$ cat src/rtl/mem_port_arbiter_pkg.sv
// Shared types and defaults for the two-port memory arbiter.
// State encoding, default latency and counter helpers.
package mem_port_arbiter_pkg;

  localparam int LAT_DEF = 2;
  localparam int W_DEF   = 32;
  localparam int CNT_W   = 4;

  typedef enum logic [1:0] {
    ST_IDLE = 2'b00,
    ST_BUSY = 2'b01,
    ST_DONE = 2'b10
  } state_t;

  typedef enum logic {
    PORT0 = 1'b0,
    PORT1 = 1'b1
  } port_t;

  function automatic logic [CNT_W-1:0] lat_cnt(input int lat);
    return CNT_W'(lat);
  endfunction

endpackage

$ cat src/rtl/mem_port_arbiter_if.sv
// Bus bundle between two requesters, the arbiter and the shared memory.
// master = requesters plus memory model, slave = arbiter.
interface mem_port_arbiter_if
  import mem_port_arbiter_pkg::*;
#(
  parameter int W = W_DEF
) ();

  logic         req0;
  logic         req1;
  logic         we0;
  logic         we1;
  logic [W-1:0] addr0;
  logic [W-1:0] addr1;
  logic [W-1:0] wdata0;
  logic [W-1:0] wdata1;
  logic         gnt0;
  logic         gnt1;
  logic         done0;
  logic         done1;
  logic [W-1:0] rdata;
  logic         mem_en;
  logic         mem_we;
  logic [W-1:0] mem_addr;
  logic [W-1:0] mem_wdata;
  logic [W-1:0] mem_rdata;

  modport master (
    output req0, req1, we0, we1,
    output addr0, addr1, wdata0, wdata1,
    input  gnt0, gnt1, done0, done1, rdata,
    input  mem_en, mem_we, mem_addr, mem_wdata,
    output mem_rdata
  );

  modport slave (
    input  req0, req1, we0, we1,
    input  addr0, addr1, wdata0, wdata1,
    output gnt0, gnt1, done0, done1, rdata,
    output mem_en, mem_we, mem_addr, mem_wdata,
    input  mem_rdata
  );

endinterface

$ cat src/rtl/mem_port_arbiter_rr_pick2.sv
// Two-way winner select. Ties alternate on last grant, or always
// go to port 1 when MEM_ARB_DPRIO_EN is defined.
module rr_pick2
  import mem_port_arbiter_pkg::*;
(
  input  logic  i_req0,
  input  logic  i_req1,
  input  port_t i_last,
  output logic  o_valid,
  output port_t o_win
);

  port_t w_tie;

`ifdef MEM_ARB_DPRIO_EN
  logic w_unused_last;
  assign w_unused_last = i_last;
  assign w_tie = PORT1;
`else
  assign w_tie = (i_last == PORT1) ? PORT0 : PORT1;
`endif

  always_comb begin
    o_valid = i_req0 | i_req1;
    o_win   = PORT0;
    unique case (1'b1)
      (i_req0 & i_req1):  o_win = w_tie;
      (i_req0 & ~i_req1): o_win = PORT0;
      (~i_req0 & i_req1): o_win = PORT1;
      default:            o_win = PORT0;
    endcase
  end

endmodule

$ cat src/rtl/mem_port_arbiter.sv
// Two-port arbiter for one fixed-latency memory: IDLE -> BUSY -> DONE.
// MEM_ARB_DPRIO_EN selects fixed data-port priority on ties.
module mem_port_arbiter
  import mem_port_arbiter_pkg::*;
#(
  parameter int LAT = LAT_DEF,
  parameter int W   = W_DEF
) (
  input logic              clk,
  input logic              rst,
  mem_port_arbiter_if.slave bus
);

  localparam logic [CNT_W-1:0] LAT_C = lat_cnt(LAT);

  state_t           r_state;
  state_t           w_state_nx;
  logic [CNT_W-1:0] r_cnt;
  port_t            r_last;
  port_t            r_win;
  logic             r_we;
  logic [W-1:0]     r_addr;
  logic [W-1:0]     r_wdata;
  logic [W-1:0]     r_rdata;

  logic  w_pick_v;
  port_t w_pick;
  logic  w_go;
  logic  w_first;
  logic  w_last_busy;

  rr_pick2 u_pick (
    .i_req0  (bus.req0),
    .i_req1  (bus.req1),
    .i_last  (r_last),
    .o_valid (w_pick_v),
    .o_win   (w_pick)
  );

  assign w_first     = (r_state == ST_BUSY) && (r_cnt == LAT_C);
  assign w_last_busy = (r_state == ST_BUSY) && (r_cnt == '0);

  always_comb begin
    w_state_nx = r_state;
    w_go       = 1'b0;
    case (r_state)
      ST_IDLE: begin
        // rst gates the grant so nothing pulses while held in reset
        if (w_pick_v && !rst) begin
          w_go       = 1'b1;
          w_state_nx = ST_BUSY;
        end
      end
      ST_BUSY: begin
        if (r_cnt == '0) w_state_nx = ST_DONE;
      end
      ST_DONE: w_state_nx = ST_IDLE;
      default: w_state_nx = ST_IDLE;
    endcase
  end

  always_ff @(posedge clk or posedge rst) begin
    if (rst) begin
      r_state <= ST_IDLE;
    end else begin
      r_state <= w_state_nx;
    end
  end

  always_ff @(posedge clk or posedge rst) begin
    if (rst) begin
      r_cnt   <= '0;
      r_last  <= PORT1;
      r_win   <= PORT0;
      r_we    <= 1'b0;
      r_addr  <= '0;
      r_wdata <= '0;
      r_rdata <= '0;
    end else begin
      if (w_go) begin
        r_cnt  <= LAT_C;
        r_last <= w_pick;
        r_win  <= w_pick;
        if (w_pick == PORT1) begin
          r_we    <= bus.we1;
          r_addr  <= bus.addr1;
          r_wdata <= bus.wdata1;
        end else begin
          r_we    <= bus.we0;
          r_addr  <= bus.addr0;
          r_wdata <= bus.wdata0;
        end
      end else if ((r_state == ST_BUSY) && (r_cnt != '0)) begin
        r_cnt <= r_cnt - 1'b1;
      end
      if (w_last_busy) begin
        r_rdata <= r_we ? '0 : bus.mem_rdata;
      end
    end
  end

  assign bus.gnt0 = w_go && (w_pick == PORT0);
  assign bus.gnt1 = w_go && (w_pick == PORT1);

  assign bus.done0 = (r_state == ST_DONE) && (r_win == PORT0);
  assign bus.done1 = (r_state == ST_DONE) && (r_win == PORT1);
  assign bus.rdata = r_rdata;

  assign bus.mem_en    = w_first;
  assign bus.mem_we    = w_first & r_we;
  assign bus.mem_addr  = w_first ? r_addr : '0;
  assign bus.mem_wdata = w_first ? r_wdata : '0;

endmodule

$ cat src/flat_wrapper.sv
// flat-port wrapper written by rule: the top's interface ports become plain ports
module mem_port_arbiter_flat import mem_port_arbiter_pkg::*;
#(
  parameter int LAT = LAT_DEF,
  parameter int W   = W_DEF
)
  (clk, rst, bus_req0, bus_req1, bus_we0, bus_we1, bus_addr0, bus_addr1, bus_wdata0, bus_wdata1, bus_gnt0, bus_gnt1, bus_done0, bus_done1, bus_rdata, bus_mem_en, bus_mem_we, bus_mem_addr, bus_mem_wdata, bus_mem_rdata);
  mem_port_arbiter_if #(.W(W)) bus_i ();
  input logic clk;
  input logic rst;
  input wire logic [$bits(bus_i.req0)-1:0] bus_req0;
  input wire logic [$bits(bus_i.req1)-1:0] bus_req1;
  input wire logic [$bits(bus_i.we0)-1:0] bus_we0;
  input wire logic [$bits(bus_i.we1)-1:0] bus_we1;
  input wire logic [$bits(bus_i.addr0)-1:0] bus_addr0;
  input wire logic [$bits(bus_i.addr1)-1:0] bus_addr1;
  input wire logic [$bits(bus_i.wdata0)-1:0] bus_wdata0;
  input wire logic [$bits(bus_i.wdata1)-1:0] bus_wdata1;
  output wire logic [$bits(bus_i.gnt0)-1:0] bus_gnt0;
  output wire logic [$bits(bus_i.gnt1)-1:0] bus_gnt1;
  output wire logic [$bits(bus_i.done0)-1:0] bus_done0;
  output wire logic [$bits(bus_i.done1)-1:0] bus_done1;
  output wire logic [$bits(bus_i.rdata)-1:0] bus_rdata;
  output wire logic [$bits(bus_i.mem_en)-1:0] bus_mem_en;
  output wire logic [$bits(bus_i.mem_we)-1:0] bus_mem_we;
  output wire logic [$bits(bus_i.mem_addr)-1:0] bus_mem_addr;
  output wire logic [$bits(bus_i.mem_wdata)-1:0] bus_mem_wdata;
  input wire logic [$bits(bus_i.mem_rdata)-1:0] bus_mem_rdata;
  assign bus_i.req0 = bus_req0;
  assign bus_i.req1 = bus_req1;
  assign bus_i.we0 = bus_we0;
  assign bus_i.we1 = bus_we1;
  assign bus_i.addr0 = bus_addr0;
  assign bus_i.addr1 = bus_addr1;
  assign bus_i.wdata0 = bus_wdata0;
  assign bus_i.wdata1 = bus_wdata1;
  assign bus_gnt0 = bus_i.gnt0;
  assign bus_gnt1 = bus_i.gnt1;
  assign bus_done0 = bus_i.done0;
  assign bus_done1 = bus_i.done1;
  assign bus_rdata = bus_i.rdata;
  assign bus_mem_en = bus_i.mem_en;
  assign bus_mem_we = bus_i.mem_we;
  assign bus_mem_addr = bus_i.mem_addr;
  assign bus_mem_wdata = bus_i.mem_wdata;
  assign bus_i.mem_rdata = bus_mem_rdata;
  mem_port_arbiter #(.LAT(LAT), .W(W)) u_core (.clk(clk), .rst(rst), .bus(bus_i));
endmodule
$ cat config.mk
export PLATFORM = ihp-sg13g2
export DESIGN_NAME = mem_port_arbiter_flat
export DESIGN_NICKNAME = d
export VERILOG_FILES = /design/src/rtl/mem_port_arbiter_pkg.sv /design/src/rtl/mem_port_arbiter_if.sv /design/src/rtl/mem_port_arbiter_rr_pick2.sv /design/src/rtl/mem_port_arbiter.sv /design/src/flat_wrapper.sv
export SDC_FILE = /design/constraint.sdc
export NUM_CORES = 1
export LEC_CHECK = 0
export BUFFER_PORTS_ARGS = -buffer_cell sg13g2_buf_2
export CAP_MARGIN = 20
export CORE_MARGIN = 22
export CORE_UTILIZATION = 51
export CTS_BUF_LIST = sg13g2_buf_4 sg13g2_buf_8
export DETAILED_ROUTE_END_ITERATION = 10
export HOLD_SLACK_MARGIN = 0.12
export PLACE_DENSITY_LB_ADDON = 0.05
export SETUP_SLACK_MARGIN = 0.2
export SYNTH_ARGS = -nofsm -noshare
export SYNTH_HDL_FRONTEND = slang
export SYNTH_SLANG_ARGS = --single-unit
$ cat constraint.sdc
create_clock -name clk -period 2.8 [get_ports clk]
set_clock_uncertainty 0.2 [all_clocks]
set_input_delay 0.14 -clock clk [delete_from_list [all_inputs] [get_ports clk]]
set_output_delay 0.14 -clock clk [all_outputs]
set_load 0.01 [all_outputs]
Word-level counts from Yosys, hierarchy flattened
Index checks and enable logic that the tools add are counted.

Logic and storage cells: 50. Input bits: 166. Register bits: 105.

Add/subtract/negate cells: 1. Bitwise operators: 7. Multiplexer cells: 15. Eq/ne operators: 5. Reduce and logical (&&, ||, !) cells: 14.

Operators by type and width (number): 2-to-1 mux 32 bit (5); logical AND 1 bit (8); 2-to-1 mux 4 bit (2); equality test 4 x 2 -> 1 bit (second input constant) (1); zero test 4 bit (1); 2-to-1 mux 1 bit (4); 2-to-1 mux 2 bit (2); one-hot mux 2 bit (2 select lines) (1); nonzero test 4 bit (1); subtractor 4 x 1 -> 4 bit (second input constant) (1); AND 1 bit (3); NOT 1 bit (3); equality test 2 x 1 -> 1 bit (second input constant) (1); equality test 2 bit (second input constant) (1); zero test 2 bit (1); != test 2 x 1 -> 1 bit (second input constant) (1); != test 2 bit (second input constant) (1); one-hot mux 1 bit (2 select lines) (1); AND reduction 2 bit (1); nonzero test 2 bit (1); zero test 1 bit (1); OR 1 bit (1).

Logic depth before layout (Yosys ltp)
Gate-level depths: netlist of the first run.

Depth after elaboration: 5. Gate-level depth with buffers: 7.

Hierarchy
Synthesis of the first run repeated with hierarchy kept, for this count alone.

Cell total of the unflattened synthesis: 437. Area, all modules: 9719.7 um^2.

By module, submodules not included: mem_port_arbiter (area an instance 9696.2 um^2, seq. area each 5143.8 um^2, cells an instance 434, times used 1); rr_pick2 (area an instance 23.6 um^2, seq. area each 0.0 um^2, cells an instance 3, times used 1).

Worst setup path after synthesis of the first run
OpenSTA, ideal clock, no wires.

Path type: reg2out. Start point: reg u_core.r_state[0]. End point: out bus_mem_addr[0]. Cell stages (with the launch flop): 8. Required time: 2460 ps. Arrival time: 894 ps. Path slack: 1566 ps. Path buffers: 4. Path through: dfrbpq_1 -> buf_16 -> nor2b_2 -> and4_1 -> buf_8 -> buf_16 -> buf_16 -> and2_1.

Word-level cells in the longest chain between the ends: 3.

RTL lines: start, declared (RTL line mem_port_arbiter.sv:16) `state_t r_state;`; start signal, assigned (RTL line mem_port_arbiter.sv:66) `r_state <= w_state_nx;`; equality test 2 x 1 -> 1 bit (RTL line mem_port_arbiter.sv:40) `assign w_first = (r_state == ST_BUSY) && (r_cnt == LAT_C);`; logical AND 1 bit (RTL line mem_port_arbiter.sv:40); 2-to-1 mux 32 bit (RTL line mem_port_arbiter.sv:111) `assign bus.mem_addr = w_first ? r_addr : '0;`; end, declared (RTL line flat_wrapper.sv:26) `output wire logic [$bits(bus_i.mem_addr)-1:0] bus_mem_addr;`.

No other way between the ends.

Worst setup path after layout of the first run
Start point: in rst. End point: reg u_core.r_addr[23].

Word-level cells in the longest chain between the ends: 4.

RTL lines: start, declared (RTL line flat_wrapper.sv:10) `input logic rst;`; zero test 1 bit (RTL line mem_port_arbiter.sv:49) `if (w_pick_v && !rst) begin`; logical AND 1 bit (RTL line mem_port_arbiter.sv:49); 2-to-1 mux 1 bit (RTL line mem_port_arbiter.sv:49); 2-to-1 mux 1 bit (RTL line mem_port_arbiter.sv:46) `case (r_state)`; end signal, assigned (RTL line mem_port_arbiter.sv:86) `r_addr <= bus.addr1;`; end signal, assigned (RTL line mem_port_arbiter.sv:90) `r_addr <= bus.addr0;`; end, declared (RTL line mem_port_arbiter.sv:22) `logic [W-1:0] r_addr;`.

No other way between the ends. A chain may end at the register's enable or synchronous reset.

==> results of run 1 <==
routing by layer:
metal | GRT usage (%) | share of wire, % | vias up
Metal5 | 0 | 0.063 | -
Metal1 | - | - | 3318
Metal2 | 30.43 | 53 | 3033
Metal4 | 0.3736 | 3.8 | 2
Metal3 | 17.84 | 43 | 243
worst max-delay path, stage by stage:
cell and delay [ps]:
dlygate4sd3_1 370, buf_2 100, nor3_2 260, buf_2 210, buf_1 180, buf_1 170
nand4_1 130, dlygate4sd3_1 430, nand3_1 50, dlygate4sd3_1 360
registers in the layout, indices dropped and copies added, names as in the netlist:
name              count
u_core.r_cnt          4
u_core.r_we           1
u_core.r_wdata       32
u_core.r_addr        32
u_core.r_win          1
u_core.bus.rdata     32
u_core.r_last         1
u_core.r_state        2
kinds of logic (layout without fill, tap and decap cells):
| family | after synthesis | in the layout | synth area share (%) |
|---|---|---|---|
| AOI/OAI and AO/OA | 72 | 72 | 6.021 |
| buffers and inverters | 84 | 582 | 11.79 |
| DFF | 105 | 105 | 47.42 |
| muxes | 32 | 32 | 5.352 |
| and+or+nand+nor | 319 | 319 | 29.42 |
power by group:
| group | internal (W) | switching, W |
|---|---|---|
| logic | 0.00147 | 0.00110 |
| registers | 0.00297 | 0.000258 |
| clock network | 0.000451 | 0.000376 |
path summary, 6_finish.rpt:
check                      cells after the start                        startpoint                          endpoint
max in group asynchronous                      6                               rst     u_core.r_addr[16]$_DFFE_PP0P_
min in group asynchronous                      3                               rst       u_core.r_cnt[0]$_DFFE_PP0P_
hold / removal                                 1  u_core.bus.rdata[15]$_DFFE_PP0P_  u_core.bus.rdata[15]$_DFFE_PP0P_
setup / recovery                              10                               rst     u_core.r_addr[23]$_DFFE_PP0P_
hold reg to reg                                1  u_core.bus.rdata[15]$_DFFE_PP0P_  u_core.bus.rdata[15]$_DFFE_PP0P_
setup reg to reg                               8     u_core.r_state[0]$_DFFE_PP0P_     u_core.r_addr[23]$_DFFE_PP0P_
stage by stage:
| stage | instances | hold slack [ps] |
|---|---|---|
| final | 1110 | 116.7 |
| after global routing | 1110 | 127.5 |
| after CTS | 1110 | 120.3 |
| after detailed placement | 912 | 104.0 |
| after global placement | 912 | 90.38 |
| after floorplan | 612 | 73.10 |
layout make-up:
type | instances | area (um^2)
fill | 872 | 4776
sequential | 105 | 5144
multi-input combinational | 423 | 4425
clock buffer | 17 | 401.0
timing repair buffer | 552 | 6075
inverter | 6 | 32.66
clock inverter | 7 | 38.10
layout by cell type, fill, tap and decap left out, types with 2 or more instances in the layout:
| master | n |
|---|---|
| nand3_1 | 67 |
| inv_1 | 13 |
| and2_1 | 65 |
| nand2b_2 | 3 |
| mux2_1 | 32 |
| nand4_1 | 130 |
| and3_1 | 2 |
| nor3_1 | 4 |
| o21ai_1 | 68 |
| or3_1 | 2 |
| dfrbpq_1 | 105 |
| nor2_1 | 3 |
| buf_8 | 17 |
| nor3_2 | 2 |
| or4_1 | 2 |
| buf_1 | 108 |
| buf_2 | 270 |
| a21oi_1 | 4 |
| dlygate4sd3_1 | 174 |
| nor2b_1 | 32 |
==> flow_summary.json, run 1 <==
{
  "status": "finished with violations",
  "violations": "max-fanout violations",
  "gp_congestion": 0.6248,
  "synth_warnings": 1,
  "critPathLaunchType": "input pin",
  "num_tap_cells": 0,
  "tightestPinTransition_ps": 347.4,
  "finalHoldViolCount": 0,
  "clock_path_buffers": 2,
  "diodes": 0,
  "synth_nets": 778,
  "ys_top_cells_by_area": "dfrbpq_1 47%, nand4_1 13%, o21ai_1 5.7%, nand3_1 5.6%, and2_1 5.4%",
  "fin_crit_sh_pct": 88.94,
  "yosysMostFrequentCell": "nand4_1",
  "setup-violations-final": 0,
  "drv_slew": 0,
  "fin_ws_ps": 309.7,
  "yosys-top-cells-count": "130 x nand4_1, 105 x dfrbpq_1, 68 x o21ai_1",
  "cts_num_sinks": 105,
  "vias": 6596,
  "wirelength_um": 32000,
  "drc": 0,
  "viasPerCell": 5.942,
  "post-dp-hpwl_um": 24260,
  "max_clock_freq_ghz": 0.4016,
  "synthCells": 612,
  "dr.pass1.iters": 5,
  "arrival_ps": 2410,
  "rsz0062_at_grt": "false",
  "nets": 1271,
  "io_buffers": 267,
  "power_density_nw_per_um2": 410.9,
  "max_slew_margin_pct": 86.14,
  "synth_ff_type": "dfrbpq_1",
  "die_w_um": 189.8,
  "cts_buffers": 17,
  "grt_pass1_vias": 6848,
  "vdd_drop_max_uv": 3719,
  "cts_root_buf": "buf_8",
  "die-area_um2": 36040,
  "worst-path-max-fanout": 8,
  "fp.dieH_um": 189.8,
  "routed-wl-metal3_um": 13720,
  "cts_resized": 0,
  "tns_ps": 0,
  "io_pins": 268,
  "hold_path_class": "reg2reg",
  "hold_buffers": 174,
  "drt_iter0_drc": 520,
  "wl_metal2_um": 17040,
  "grt_usage_pct": 11.79,
  "grt_max_degree": 17,
  "wl_metal4_um": 1214,
  "htreeDepth": 4,
  "ys_types": 28,
  "power_w": 0.006622,
  "yosysTopAreaCellShare_pct": 47.42,
  "cts_tree": "done",
  "leakage_nw": 450.4,
  "start_util_pct": 51.93,
  "ant_nets": 0,
  "stdcell_area_um2": 16120,
  "path_clk_slew_ps": 30,
  "syn_to_final_growth_pct": 48.55,
  "place_area_um2": 12840,
  "ys_seq_area_share_pct": 47.42,
  "fin_crit_ps": 2490,
  "grt_antenna_before_repair": 0,
  "grt_pass1_wl_um": 48650,
  "pre_cts_ws_ps": 1050,
  "grt_overflow_total": 0,
  "drv_fanout": 1,
  "worstPathRequired_ps": 2720,
  "syn_area_um2": 10850,
  "wl_per_cell_um": 28.83,
  "final_util_pct": 77.14,
  "core-area_um2": 20890,
  "layout-drive-gt1-share_pct": 26.58,
  "maxCapViolations": 0,
  "syn_avg_cell_area_um2": 17.73,
  "ff2ff_setup_slack_ps": 410,
  "path_class": "in2reg",
  "fp-row-count": 38,
  "yosys.area.top_type": "dfrbpq_1",
  "worstSkewPairLatency_ps": 230,
  "endpoint_kind": "flip-flop",
  "ys_ff_latch": 105,
  "post-cts-setup-buffer-count": 0
}
Note: power is estimated with default switching activity, not from simulation.
==> inputs of run 2 (changes only) <==
- CORE_UTILIZATION: 51 -> 50
- SYNTH_HIERARCHICAL: unset -> 1
==> run 2 against run 1 <==
Against the previous run:
- the flow still finishes with violations (max-fanout violations)
- clock-buffer cell count stayed put
- power decreased by 5.2%
- highest routed layer is now Metal4
- global-route usage decreased by 1.3 points
- hold slack barely moved
==> flow_summary.json, run 2 <==
{
  "grt_pass1_wl_um": 39090,
  "status": "finished with violations",
  "reg2reg_to": "u_core/r_wdata[4]$_DFFE_PP0P_",
  "htreeDepth": 4,
  "io_buffers": 267,
  "post-cts-setup-buffer-count": 0,
  "worst-path-max-fanout": 8,
  "grt_usage_pct": 10.51,
  "fp-row-count": 36,
  "clock_path_buffers": 2,
  "drc": 0,
  "fillers": 645,
  "viasPerCell": 5.402,
  "ys_top_cells_by_area": "dfrbpq_1 53%, mux2_1 31%, and2_1 6.3%, nor2b_1 3.0%, buf_2 1.1%",
  "tightestPinTransition_ps": 354.3,
  "die-area_um2": 33640,
  "yosys.area.top_type": "dfrbpq_1",
  "ys_types": 21,
  "gp_congestion": 0.5911,
  "layout-drive-gt1-share_pct": 31.20,
  "final_common_cell": "buf_2",
  "path_class": "reg2reg",
  "fin_crit_ps": 2397,
  "core-area_um2": 18940,
  "cts_root_buf": "buf_8",
  "rsz0062_at_grt": "false",
  "final_util_pct": 81.14,
  "ys_ff_latch": 105,
  "place_area_um2": 12190,
  "grt_pass1_vias": 5215,
  "yosysTopAreaCellShare_pct": 52.92,
  "wirelength_um": 27770,
  "critPathLaunchType": "flip-flop",
  "grt_max_degree": 17,
  "max_clock_freq_ghz": 0.4172,
  "layout_common_cells": "268 x buf_2, 168 x dlygate4sd3_1, 164 x mux2_1, 105 x dfrbpq_1, 67 x and2_1",
  "power_density_nw_per_um2": 408.5,
  "synth_ff_type": "dfrbpq_1",
  "syn_to_final_growth_pct": 58.13,
  "hold_path_class": "reg2reg",
  "vias": 4970,
  "syn_area_um2": 9720,
  "synth_nets": 603,
  "die_w_um": 183.4,
  "path_clk_slew_ps": 30,
  "hold_start": "u_core/r_addr[16]$_DFFE_PP0P_",
  "regToRegStartpoint": "u_core/r_last$_DFFE_PP1P_",
  "worstSkewPairLatency_ps": 230,
  "finalHoldViolCount": 0,
  "seq_area_um2": 5144,
  "r2r_cells": 8,
  "ys_seq_area_share_pct": 52.92,
  "cts_buffers": 17,
  "violations": "max-fanout violations",
  "stdcell_area_um2": 15370,
  "vdd_drop_max_uv": 4458,
  "maxCapViolations": 0,
  "tns_ps": 0,
  "io_pins": 268,
  "worstPathRequired_ps": 2710,
  "ant_nets": 0,
  "syn_avg_cell_area_um2": 22.24,
  "cts_num_sinks": 105,
  "num_tap_cells": 0,
  "fin_crit_sh_pct": 85.61,
  "cpMaxStageDelayCell": "dlygate4sd3_1",
  "min_to": "u_core/r_addr[16]$_DFFE_PP0P_",
  "finalNonFillerCells": 920,
  "hold_depth": 1,
  "dr.pass1.iters": 4,
  "cts_tree": "done",
  "ff2ff_setup_slack_ps": 400,
  "drt_iter0_drc": 264,
  "synth_warnings": 5,
  "nets": 1081,
  "endpoint_kind": "flip-flop",
  "fp.dieH_um": 183.4,
  "placedCellCount": 728,
  "critical_path.top_delay_family": "buffers and inverters",
  "wl_per_cell_um": 30.19,
  "drv_fanout": 1,
  "leakage_nw": 396.6,
  "drv_slew": 0,
  "cp_cell_sequence": "inv_1 > a21oi_1 > buf_1 > buf_1 > mux2_1 > dlygate4sd3_1 > mux2_1 > dlygate4sd3_1",
  "arrival_ps": 2300,
  "yosysMostFrequentCell": "mux2_1",
  "worst-path-buf-inv": 5,
  "power_w": 0.006279,
  "setup-violations-final": 0,
  "cts_resized": 0,
  "max_slew_margin_pct": 85.87,
  "multi_input_area_um2": 4150,
  "post-dp-hpwl_um": 19530,
  "grt_overflow_total": 0,
  "synthCells": 437,
  "slowest_delay_ps": 390,
  "diodes": 0,
  "start_util_pct": 51.31,
  "grt_antenna_before_repair": 0,
  "hold_buffers": 152,
  "yosys-top-cells-count": "164 x mux2_1, 105 x dfrbpq_1, 67 x and2_1"
}
run 2: metrics by stage:
| stage | hold WS (ps) | setup slack, ps |
|---|---|---|
| 2_1_floorplan | 97.93 | 447.0 |
| 3_3_place_gp | 107.1 | 1040 |
| 3_5_place_dp | 109.3 | 1000 |
| 4_1_cts | 5.385 | 402.8 |
| 5_1_grt | 124.8 | 243.0 |
| 6_report | 117.1 | 403.0 |
run 2: how the worst max path moves through the flow:
| stage | from | endpoint | slack (ps) | cells after the start |
|---|---|---|---|---|
| 4_1_cts | u_core/r_last$_DFFE_PP1P_ | u_core/r_wdata[4]$_DFFE_PP0P_ | 400 | 8 |
| 5_1_grt | u_core/r_last$_DFFE_PP1P_ | u_core/r_wdata[4]$_DFFE_PP0P_ | 240 | 8 |
| 3_5_place_dp | bus_req0 | u_core/r_wdata[21]$_DFFE_PP0P_ | 1000 | 8 |
| 6_report | u_core/r_last$_DFFE_PP1P_ | u_core/r_wdata[4]$_DFFE_PP0P_ | 400 | 8 |
| 3_3_place_gp | bus_req0 | u_core/r_wdata[17]$_DFFE_PP0P_ | 1040 | 8 |
| 2_1_floorplan | rst | u_core/bus.rdata[0]$_DFFE_PP0P_ | 450 | 1 |
run 2: cell families (layout without fill, tap and decap cells):
logic type / count (synthesis) / after routing / synth area share [%]
AO/OA/AOI/OAI: 5 / 5 / 0.4667
buffers and inverters: 43 / 526 / 4.387
multiplexers: 164 / 164 / 30.61
flip-flops: 105 / 105 / 52.92
AND/OR/NAND/NOR: 120 / 120 / 11.61
run 2: cell type report:
class	count	share of cell area [%]
Clock buffer	17	2.609
Clock inverter	7	0.2479
Inverter	9	0.3187
Multi-Input combinational cell	289	27.00
Sequential cell	105	33.47
Timing Repair Buffer	493	36.36
run 2: power breakdown:
group,switching (W),internal [W]
clock,0.000350,0.000450
combinational,0.000860,0.00136
sequential,0.000254,0.00300
run 2: per-layer routing:
metal	part of all wire [%]	wire length [um]	global-route usage [%]
Metal4	2.7	749	0
Metal5	0	0	0
Metal3	40	11200	15.61
Metal2	57	15830	27.88
==> inputs of run 3 (changes only) <==
- REMOVE_ABC_BUFFERS: unset -> 1
==> run 3 against run 2 <==
Against the previous run:
- the run still ends with max-fanout violations unresolved
- hold slack better by 1.5 ps
- power up 0.79%
- clock power up 1%
- register-to-register slack better by 70 ps
- critical path type is now in2reg
- largest power group unchanged
==> flow_summary.json, run 3 (synthesis gave the netlist of run 2 again) <==
{
  "fp-row-count": 36,
  "grt_antenna_before_repair": 0,
  "drv_fanout": 1,
  "grt_usage_pct": 11.02,
  "path_class": "in2reg",
  "worst-path-max-fanout": 8,
  "cpMaxStageDelayCell": "dlygate4sd3_1",
  "vias": 5123,
  "grt_overflow_total": 0,
  "cts_num_sinks": 105,
  "hold_path_class": "reg2reg",
  "drt_iter0_drc": 227,
  "cp_cell_sequence": "dlygate4sd3_1 > buf_2 > inv_1 > a21oi_2 > buf_4 > buf_8 > buf_1 > mux2_1 > dlygate4sd3_1 > mux2_1 > dlygate4sd3_1",
  "core-area_um2": 18940,
  "ant_nets": 0,
  "worstSkewPairLatency_ps": 220,
  "tns_ps": 0,
  "fin_crit_ps": 2462,
  "path_common_cell": "dlygate4sd3_1",
  "gp_congestion": 0.5969,
  "syn_to_final_growth_pct": 58.90,
  "power_density_nw_per_um2": 409.8,
  "cts_buffers": 17,
  "post-dp-hpwl_um": 19760,
  "clock_path_buffers": 2,
  "grt_pass1_wl_um": 41040,
  "layout_common_cells": "271 x buf_2, 170 x dlygate4sd3_1, 164 x mux2_1, 105 x dfrbpq_1, 67 x and2_1",
  "io_buffers": 267,
  "max_clock_freq_ghz": 0.4061,
  "setup-violations-final": 0,
  "die-area_um2": 33640,
  "nets": 1084,
  "diodes": 0,
  "vdd_drop_max_uv": 3298,
  "finalHoldViolCount": 0,
  "tightestPinTransition_ps": 413.8,
  "final_common_cell": "buf_2",
  "viasPerCell": 5.550,
  "fp.dieH_um": 183.4,
  "grt_pass1_vias": 5322,
  "drc": 0,
  "htreeDepth": 4,
  "layout-drive-gt1-share_pct": 31.74,
  "rsz0062_at_grt": "false",
  "fin_crit_sh_pct": 87.93,
  "violations": "max-fanout violations",
  "die_w_um": 183.4,
  "leakage_nw": 395.5,
  "wl_per_cell_um": 31.73,
  "slowest_delay_ps": 380,
  "num_tap_cells": 0,
  "cts_tree": "done",
  "start_util_pct": 51.31,
  "fillers": 634,
  "grt_max_degree": 17,
  "max_slew_margin_pct": 83.50,
  "worstPathRequired_ps": 2710,
  "maxCapViolations": 0,
  "arrival_ps": 2370,
  "dr.pass1.iters": 4,
  "io_pins": 268,
  "post-cts-setup-buffer-count": 0,
  "path_clk_slew_ps": 30,
  "hold_slack_ps": 118.7,
  "wirelength_um": 29290,
  "status": "finished with violations",
  "critPathLaunchType": "input pin",
  "drv_slew": 0,
  "cts_root_buf": "buf_8",
  "endpoint_kind": "flip-flop"
}
[run 3: per-layer routing]
layer,GRT usage (%),routed length [um],vias to the layer above
Metal3,16.42,12190,150
Metal2,28.70,16000,2432
Metal4,0.4566,1099,0
Metal5,0,0,-
Metal1,-,-,2541
[run 3: timing repair]
action,in CTS,in global routing
hold endpoints to repair,101,9
setup endpoints to repair,0,1
resized for setup,0,1
hold buffers,152,18
[run 3: critical path: cells and delay by family]
family	cells	cell delay, ps
AOI/OAI and AO/OA	1	150
buffers and inverters	8	1760
muxes	2	320
[run 3: layout make-up]
cell class              instances  area, um^2  area share (%)
clock buffers                  17       401.0           2.596
clock inverters                 7       38.10          0.2467
inverters                       9       48.99          0.3172
multi-input cells             289        4155           26.90
flip-flops and latches        105        5144           33.31
repair buffers                496        5657           36.63
[run 3: worst paths after layout]
| kind | startpoint | end | slack [ps] | depth (start not counted) |
|---|---|---|---|---|
| hold / removal | u_core/bus.rdata[16]$_DFFE_PP0P_ | u_core/bus.rdata[16]$_DFFE_PP0P_ | 120 | 1 |
| min in group asynchronous | rst | u_core/r_last$_DFFE_PP1P_ | 410 | 3 |
| setup reg to reg | u_core/r_last$_DFFE_PP1P_ | u_core/r_wdata[0]$_DFFE_PP0P_ | 470 | 9 |
| max in group asynchronous | rst | u_core/r_wdata[25]$_DFFE_PP0P_ | 1270 | 6 |
| setup / recovery | bus_req1 | u_core/r_wdata[0]$_DFFE_PP0P_ | 340 | 11 |
| hold reg to reg | u_core/bus.rdata[16]$_DFFE_PP0P_ | u_core/bus.rdata[16]$_DFFE_PP0P_ | 120 | 1 |
[run 3: report_power, final]
group          internal, W  switching (W)  total, W
Clock             0.000450       0.000360  0.000811
Combinational      0.00136       0.000897   0.00226
Sequential         0.00300       0.000259   0.00326
[run 3: through the flow]
stage	instances	total power, W	setup WS, ps	area, um^2	utilization, %
finish	923	0.006328	337.8	15440	81.53
global route	923	0.006607	269.2	15440	81.53
CTS	905	0.006259	260.3	15140	79.95
detailed placement	729	0.005202	992.8	12220	64.53
global placement	729	0.005147	1018	12220	64.53
floorplan	403	0.004605	-431.8	9342	-
